`src/rtl/regfile_arb_pkg.sv`:
```
// Shared types for the register file arbiter: FSM states, grant encoding, widths, latched op payload.
package regfile_arb_pkg;

    localparam int unsigned ADDR_W = 4;
    localparam int unsigned DATA_W = 32;

    typedef enum logic [1:0] {
        IDLE,
        ISSUE,
        WAIT,
        RELEASE
    } state_e;

    typedef enum logic {
        GNT_WR,
        GNT_RD
    } grant_e;

    typedef struct packed {
        logic              we;
        logic [ADDR_W-1:0] wr_addr;
        logic [DATA_W-1:0] wr_data;
        logic [ADDR_W-1:0] rd_addr_a;
        logic [ADDR_W-1:0] rd_addr_b;
    } rf_op_t;

endpackage

```
`src/rtl/regfile_arb_picker.sv`:
```
// Combinational winner select between the write and read requesters.
// REGFILE_ARB_ROUND_ROBIN_EN selects pointer-based conflict resolution; otherwise write always wins.
module regfile_arb_picker
    import regfile_arb_pkg::*;
(
    input  logic   i_wr_req,
    input  logic   i_rd_req,
`ifdef REGFILE_ARB_ROUND_ROBIN_EN
    input  grant_e i_ptr,
`endif
    output grant_e o_gnt_c
);

    always_comb begin
        o_gnt_c = GNT_WR;
        if (i_wr_req && i_rd_req) begin
`ifdef REGFILE_ARB_ROUND_ROBIN_EN
            o_gnt_c = i_ptr;
`else
            o_gnt_c = GNT_WR;
`endif
        end else if (i_rd_req) begin
            o_gnt_c = GNT_RD;
        end
    end

endmodule

```
`src/rtl/register_file_arbiter.sv`:
```
// Arbitrates writeback vs decode access to the register file and sequences its available/busy handshake.
// Optional macro REGFILE_ARB_ROUND_ROBIN_EN: round-robin conflict resolution instead of write priority.
module register_file_arbiter
    import regfile_arb_pkg::*;
(
    input  logic              clk,
    input  logic              reset_n,
    input  logic              wr_req,
    input  logic [ADDR_W-1:0] wr_addr,
    input  logic [DATA_W-1:0] wr_data,
    output logic              wr_ack,
    input  logic              rd_req,
    input  logic [ADDR_W-1:0] rd_addr_a,
    input  logic [ADDR_W-1:0] rd_addr_b,
    output logic              rd_ack,
    output logic [DATA_W-1:0] rd_data_a,
    output logic [DATA_W-1:0] rd_data_b,
    output logic              rf_available,
    output logic              rf_write_en,
    output logic [ADDR_W-1:0] rf_write_addr,
    output logic [DATA_W-1:0] rf_write_data,
    output logic [ADDR_W-1:0] rf_read_addr_a,
    output logic [ADDR_W-1:0] rf_read_addr_b,
    input  logic [DATA_W-1:0] rf_read_data_a,
    input  logic [DATA_W-1:0] rf_read_data_b,
    input  logic              rf_busy
);

    state_e            r_state;
    state_e            w_state_nxt;
    rf_op_t            r_op;
    logic              r_rf_available;
    logic              r_wr_ack;
    logic              r_rd_ack;
    logic [DATA_W-1:0] r_rd_data_a;
    logic [DATA_W-1:0] r_rd_data_b;
    grant_e            w_gnt;
    logic              w_load;
    logic              w_capture;
    logic              w_avail_nxt;
    logic              w_wr_ack_nxt;
    logic              w_rd_ack_nxt;

`ifdef REGFILE_ARB_ROUND_ROBIN_EN
    grant_e r_ptr;

    // Pointer moves only on grants made while both ports were requesting.
    always_ff @(posedge clk or negedge reset_n) begin
        if (!reset_n) begin
            r_ptr <= GNT_WR;
        end else if (w_load && wr_req && rd_req) begin
            r_ptr <= (w_gnt == GNT_WR) ? GNT_RD : GNT_WR;
        end
    end
`endif

    regfile_arb_picker u_picker (
        .i_wr_req (wr_req),
        .i_rd_req (rd_req),
`ifdef REGFILE_ARB_ROUND_ROBIN_EN
        .i_ptr    (r_ptr),
`endif
        .o_gnt_c  (w_gnt)
    );

    always_ff @(posedge clk or negedge reset_n) begin
        if (!reset_n) begin
            r_state <= IDLE;
        end else begin
            r_state <= w_state_nxt;
        end
    end

    // Next state plus the next values of the registered handshake outputs.
    always_comb begin
        w_state_nxt  = r_state;
        w_load       = 1'b0;
        w_capture    = 1'b0;
        w_avail_nxt  = 1'b0;
        w_wr_ack_nxt = 1'b0;
        w_rd_ack_nxt = 1'b0;
        case (r_state)
            IDLE: begin
                if (wr_req || rd_req) begin
                    w_state_nxt = ISSUE;
                    w_load      = 1'b1;
                    w_avail_nxt = 1'b1;
                end
            end
            ISSUE: begin
                w_avail_nxt = 1'b1;
                if (rf_busy) begin
                    w_state_nxt = WAIT;
                end
            end
            WAIT: begin
                w_avail_nxt = 1'b1;
                if (!rf_busy) begin
                    w_state_nxt  = RELEASE;
                    w_avail_nxt  = 1'b0;
                    w_wr_ack_nxt = r_op.we;
                    w_rd_ack_nxt = !r_op.we;
                    w_capture    = !r_op.we;
                end
            end
            RELEASE: begin
                w_state_nxt = IDLE;
            end
            default: begin
                w_state_nxt = IDLE;
            end
        endcase
    end

    // Operand latch on grant, read-data capture on read completion.
    always_ff @(posedge clk or negedge reset_n) begin
        if (!reset_n) begin
            r_op           <= '0;
            r_rf_available <= 1'b0;
            r_wr_ack       <= 1'b0;
            r_rd_ack       <= 1'b0;
            r_rd_data_a    <= '0;
            r_rd_data_b    <= '0;
        end else begin
            r_rf_available <= w_avail_nxt;
            r_wr_ack       <= w_wr_ack_nxt;
            r_rd_ack       <= w_rd_ack_nxt;
            if (w_load) begin
                r_op.we <= (w_gnt == GNT_WR);
                if (w_gnt == GNT_WR) begin
                    r_op.wr_addr <= wr_addr;
                    r_op.wr_data <= wr_data;
                end else begin
                    r_op.rd_addr_a <= rd_addr_a;
                    r_op.rd_addr_b <= rd_addr_b;
                end
            end
            if (w_capture) begin
                r_rd_data_a <= rf_read_data_a;
                r_rd_data_b <= rf_read_data_b;
            end
        end
    end

    assign rf_available   = r_rf_available;
    assign rf_write_en    = r_op.we;
    assign rf_write_addr  = r_op.wr_addr;
    assign rf_write_data  = r_op.wr_data;
    assign rf_read_addr_a = r_op.rd_addr_a;
    assign rf_read_addr_b = r_op.rd_addr_b;
    assign wr_ack         = r_wr_ack;
    assign rd_ack         = r_rd_ack;
    assign rd_data_a      = r_rd_data_a;
    assign rd_data_b      = r_rd_data_b;

endmodule

```
`config.mk`:
```
export PLATFORM = ihp-sg13g2
export DESIGN_NAME = register_file_arbiter
export DESIGN_NICKNAME = d
export VERILOG_FILES = /design/src/rtl/regfile_arb_pkg.sv /design/src/rtl/regfile_arb_picker.sv /design/src/rtl/register_file_arbiter.sv
export SDC_FILE = /design/constraint.sdc
export NUM_CORES = 1
export LEC_CHECK = 0
export CORE_ASPECT_RATIO = 0.75
export CORE_MARGIN = 20
export CORE_UTILIZATION = 35
export DETAILED_ROUTE_END_ITERATION = 10
export DONT_BUFFER_PORTS = 1
export HOLD_SLACK_MARGIN = 0.08
export SLEW_MARGIN = 0
export SYNTH_ARGS = -nofsm -noshare
export SYNTH_HDL_FRONTEND = slang
export SYNTH_SLANG_ARGS = --single-unit
```
`constraint.sdc`:
```
create_clock -name clk -period 1.18 [get_ports clk]
set_input_delay 0.236 -clock clk [delete_from_list [all_inputs] [get_ports clk]]
set_output_delay 0.236 -clock clk [all_outputs]
set_load 0.02 [all_outputs]
```
After elaboration in Yosys (flattened, before gate mapping)
Index checks and enable logic that the tools add are counted.
{ "classes": {"n_eq_ne": 6, "n_mux": 14, "bitwise": 1, "n_reduce_logical": 7} }
{ "ops": {"columns": ["op", "n"], "rows": [
  ["two-way mux 1 bit", 9],
  ["case mux 2 bit (4 select lines)", 1],
  ["two-way mux 2 bit", 3],
  ["inequality test 2 bit (second input constant)", 3],
  ["== test 2 bit (second input constant)", 2],
  ["AND reduction 2 bit", 2],
  ["case mux 1 bit (3 select lines)", 1],
  ["AND reduction 3 bit", 1],
  ["== test 2 x 1 -> 1 bit (second input constant)", 1],
  ["zero test 2 bit", 1],
  ["logical AND 1 bit", 1],
  ["zero test 1 bit", 1],
  ["logical OR 1 bit", 1],
  ["NOT 1 bit", 1]
]} }
{ "word_totals": {"ff_bits": 114, "in_bits": 113, "out_inout_bits": 112, "wordCells": 39} }

Depth between registers and ports, before layout
{ "logic_depth": {"ltp_word": 4, "mapped_depth": 5, "depth_no_buf": 3} }

Modules after synthesis
A second synthesis with hierarchy kept.
{ "hier_totals": {"hier_cells": 253, "hier_area_um2": 7983.3} }
{ "modules_own_cells": {"columns": ["mod", "instances", "cells_each", "area_per_inst_um2", "seq_area_each_um2"], "rows": [
  ["register_file_arbiter", 1, 252, 7970.6, 5584.7],
  ["regfile_arb_picker", 1, 1, 12.7, 0.0]
]} }

Worst setup path after synthesis
Ideal clock, no wire load.
{ "synth_path": {"path_kind": "reg2reg", "startpoint": "reg r_state[1]", "endpoint": "reg r_rd_data_a[0], in the netlist rd_data_a[0]", "setup_ps": 119, "arrival_ps": 773, "required_ps": 1061, "path_slack_ps": 288, "path_stages_with_launch": 6, "n_path_buf": 2, "period_less_slack_ps": 892, "path_cell_list": "dfrbpq_1 > nand2b_1 > or3_1 > buf_8 > buf_8 > mux2_1"} }
{ "synth_between": {"elab_chain_len": 2} }
{ "synth_rtl": {"columns": ["element", "line", "text"], "rows": [
  ["start, declared", "register_file_arbiter.sv:29", "state_e r_state;"],
  ["start signal, assigned", "register_file_arbiter.sv:70", "r_state <= w_state_nxt;"],
  ["== test 2 bit", "register_file_arbiter.sv:82", "case (r_state)"],
  ["two-way mux 1 bit", "register_file_arbiter.sv:82", null],
  ["end signal, assigned", "register_file_arbiter.sv:139", "r_rd_data_a <= rf_read_data_a;"],
  ["end, declared", "register_file_arbiter.sv:35", "logic [DATA_W-1:0] r_rd_data_a;"]
]} }
No other way between the ends.
A chain may end at the register's enable or synchronous reset.

Final worst setup path
{ "layout_path": {"startpoint": "reg r_state[1]", "endpoint": "reg r_op, in the netlist rf_write_data[1]"} }
{ "layout_between": {"elab_chain_len": 3} }
{ "layout_rtl": {"columns": ["element", "line", "text"], "rows": [
  ["zero test 2 bit", "register_file_arbiter.sv:82", null],
  ["two-way mux 1 bit", "register_file_arbiter.sv:82", null],
  ["AND reduction 2 bit (no source line)", null, null],
  ["end, declared", "register_file_arbiter.sv:31", "rf_op_t r_op;"]
]} }
No other way between the ends.

==> impl_metrics.ini <==
[yosys]
yosysUniqueCellTypes = 16
synth.avg_cell_area_um2 = 31.56
yosysWarnings = 1
seq_area_frac_synth_pct = 70.23
syn-cell-area_um2 = 7953
synth_area_leaders = dfrbpq_1 70%, mux2_1 25%, buf_8 2.7%
yosysTopAreaCellShare_pct = 70.23
syn_nets = 365
synth_seq_cells = 114
synth_top_area_cell = dfrbpq_1
synthCells = 252

[sta]
fin_setup_tns_ns = 0
finClkSkew_ns = 0.01836
finalCritPeriodShare_pct = 93.45
hold_slack_ns = 0.2456
slew_headroom_pct = 69.70
finalSetupViolCount = 0
finalHoldViolCount = 0
slew_violations = 0
fmax_mhz = 906.9
period_minus_slack_ns = 1.103
drv_fanout = 5
worst_pin_slew_ns = 0.7597
rsz0062_at_grt = false

[global_routing]
grt_remaining_overflow = 0
grt_pass1_vias = 3002
grt_max_degree = 115
antenna_found_initial = 0
grt_pass1_wl_um = 27540
grt_use_total_pct = 7.128

[setup_path]
crit_type = register to register
startpoint = r_state[1]$_DFFE_PN0P_
crit_fanout = 8
worstSetupStartpointType = register
reg2reg_to = rf_write_data[1]$_DFFE_PN0P_
rrSetupSlack_ns = 0.08
worstRegToRegCells = 6
endpoint_kind = register
crit_required_ns = 1.42
r2r_start = r_state[1]$_DFFE_PN0P_
cp_data_arrival_time_ns = 1.34

[floorplanning]
core_area_um2 = 21670
ios = 225
tap_cells = 0
die_area_um2 = 36500
rows = 33
die_w_um = 214.1
initial_utilization_pct = 36.69
fp.dieH_um = 170.5

[worst_hold_path]
worstHoldPathCells = 3
hold_start = rd_req
min_path_type = input port to register
whs_endpoint = rf_read_addr_b[2]$_DFFE_PN0P_

[cts]
numCtsBuffers = 49
cts_max_path_buffers = 3
clock_latency_ns = 0.37
cts_tree = built
clkTransAtPathRegs_ns = 0.02
cts-root-buf = buf_8
cts_sinks = 114
cts_setup_buffers = 0
h-tree-depth = 5

[run_status]
failed_checks = fanout limit
outcome = finished, violations left

[power_and_ir_drop]
power.density_nw_per_um2 = 1534
ir_worst_vdd_mv = 13.74
power.leakage_nw = 774.6

[route]
drt_pre_antenna_iters = 4
routedWlPerCell_um = 47.78
drc_errors = 0
num_vias = 2878
routed_wl_um = 21260
drt-initial-drc-count = 172
routed_via_density = 6.467
postRouteAntennaNets = 0

[finish]
syn2layout_area_growth_pct = 44.72
nets = 546
stdcell_area_um2 = 11510
drive_gt1_share_pct = 14.38
num_antenna_cells = 0

[flow_run]
maxCapViolCount = 0

[place]
routabilityCongestion = 0.5872
numPortBuffers = 0
placed_area_um2 = 7933
dpl.hpwl_um = 12650
power by group:
group	switching (W)	internal [W]
Sequential	0.00204	0.00783
Combinational	0.000670	0.00146
Clock	0.00159	0.00404
Total	0.00431	0.0133
state kept, by name, indices dropped and copies added (netlist names):
name	flops
rf_write_addr	4
rf_write_data	32
rf_read_addr_b	4
rf_available	1
r_state	2
rf_read_addr_a	4
wr_ack	1
rd_ack	1
rd_data_b	32
rf_write_en	1
rd_data_a	32
cell type report:
class                   instances  area, um^2
clock buffers                  49        1504
clock inverters                14       76.20
fillers                      1032       10170
inverters                       2       10.89
multi-input cells             124        2116
flip-flops and latches        114        5585
repair buffers                142        2217
critical path, stage by stage (launching register included):
cell and delay (ns):
dfrbpq_1 0.19, buf_2 0.11, nor2_2 0.05, nand2_1 0.06, buf_4 0.14, buf_1 0.22, mux2_1 0.22
layer usage:
metal / part of all wire [%] / global-route usage [%] / up-vias / wire, um
Metal3: 46 / 11.36 / 41 / 9804
Metal4: 1.3 / 0.1969 / 0 / 284
Metal2: 53 / 17.69 / 1463 / 11180
Metal1: - / - / 1374 / -
Metal5: 0 / 0 / - / 0
synthesized netlist by cell type, drive strengths merged:
cell,number
buf,12
nor2,2
mux2,108
nor3,1
xnor2,1
inv,2
nand2b,3
a22oi,1
o21ai,3
or3,1
and2,1
nand2,2
nand3b,1
dfrbpq,114
what timing repair did:
item / CTS / global route
hold buffers: 101 / 19
endpoints found under the hold margin: 155 / 54
gates resized for setup: 0 / 3
endpoints found under the setup margin: 0 / 9
how the worst max path moves through the flow:
stage	slack, ns	to	depth (start not counted)
finish	0.08	rf_write_data[1]$_DFFE_PN0P_	6
global route	0.02	rf_read_addr_b[2]$_DFFE_PN0P_	1
CTS	0.06	rf_write_en$_DFFE_PN0P_	6
detailed placement	0.07	rf_write_data[1]$_DFFE_PN0P_	6
global placement	0.13	rf_write_data[1]$_DFFE_PN0P_	6
floorplan	0.29	rd_data_a[0]$_DFFE_PN0P_	5
kinds of logic after synthesis:
| kind of cell | after synthesis | synth area share (%) |
|---|---|---|
| and+or+nand+nor | 11 | 1.255 |
| DFF | 114 | 70.23 |
| buffers and inverters | 14 | 3.217 |
| AOI/OAI and AO/OA | 4 | 0.4787 |
| xor gates and xnor gates | 1 | 0.1825 |
| muxes | 108 | 24.64 |
cells in the final DEF (no fill, tap or decap):
cell	netlist	layout
a22oi_1	1	1
and2_1	1	1
buf_1	0	9
buf_16	0	17
buf_2	2	8
buf_4	1	3
buf_8	9	35
dfrbpq_1	114	114
dlygate4sd3_1	0	119
inv_1	2	16
mux2_1	108	108
nand2_1	2	2
nand2b_1	3	3
nand3b_1	1	1
nor2_1	2	1
nor2_2	0	1
nor3_1	1	1
o21ai_1	3	3
or3_1	1	1
xnor2_1	1	1
through the flow:
stage | setup WS, ns | std cells | total power, W | util [%]
after CTS | 0.05950 | 426 | 0.01754 | 51.50
after floorplan | 0.2879 | 252 | 0.01091 | -
final | 0.07729 | 445 | 0.01765 | 53.10
after global placement | 0.1272 | 262 | 0.01156 | 36.60
after detailed placement | 0.07213 | 262 | 0.01162 | 36.60
after global routing | 0.02448 | 445 | 0.01826 | 53.10
No activity file was read; power rests on OpenSTA's default activity.
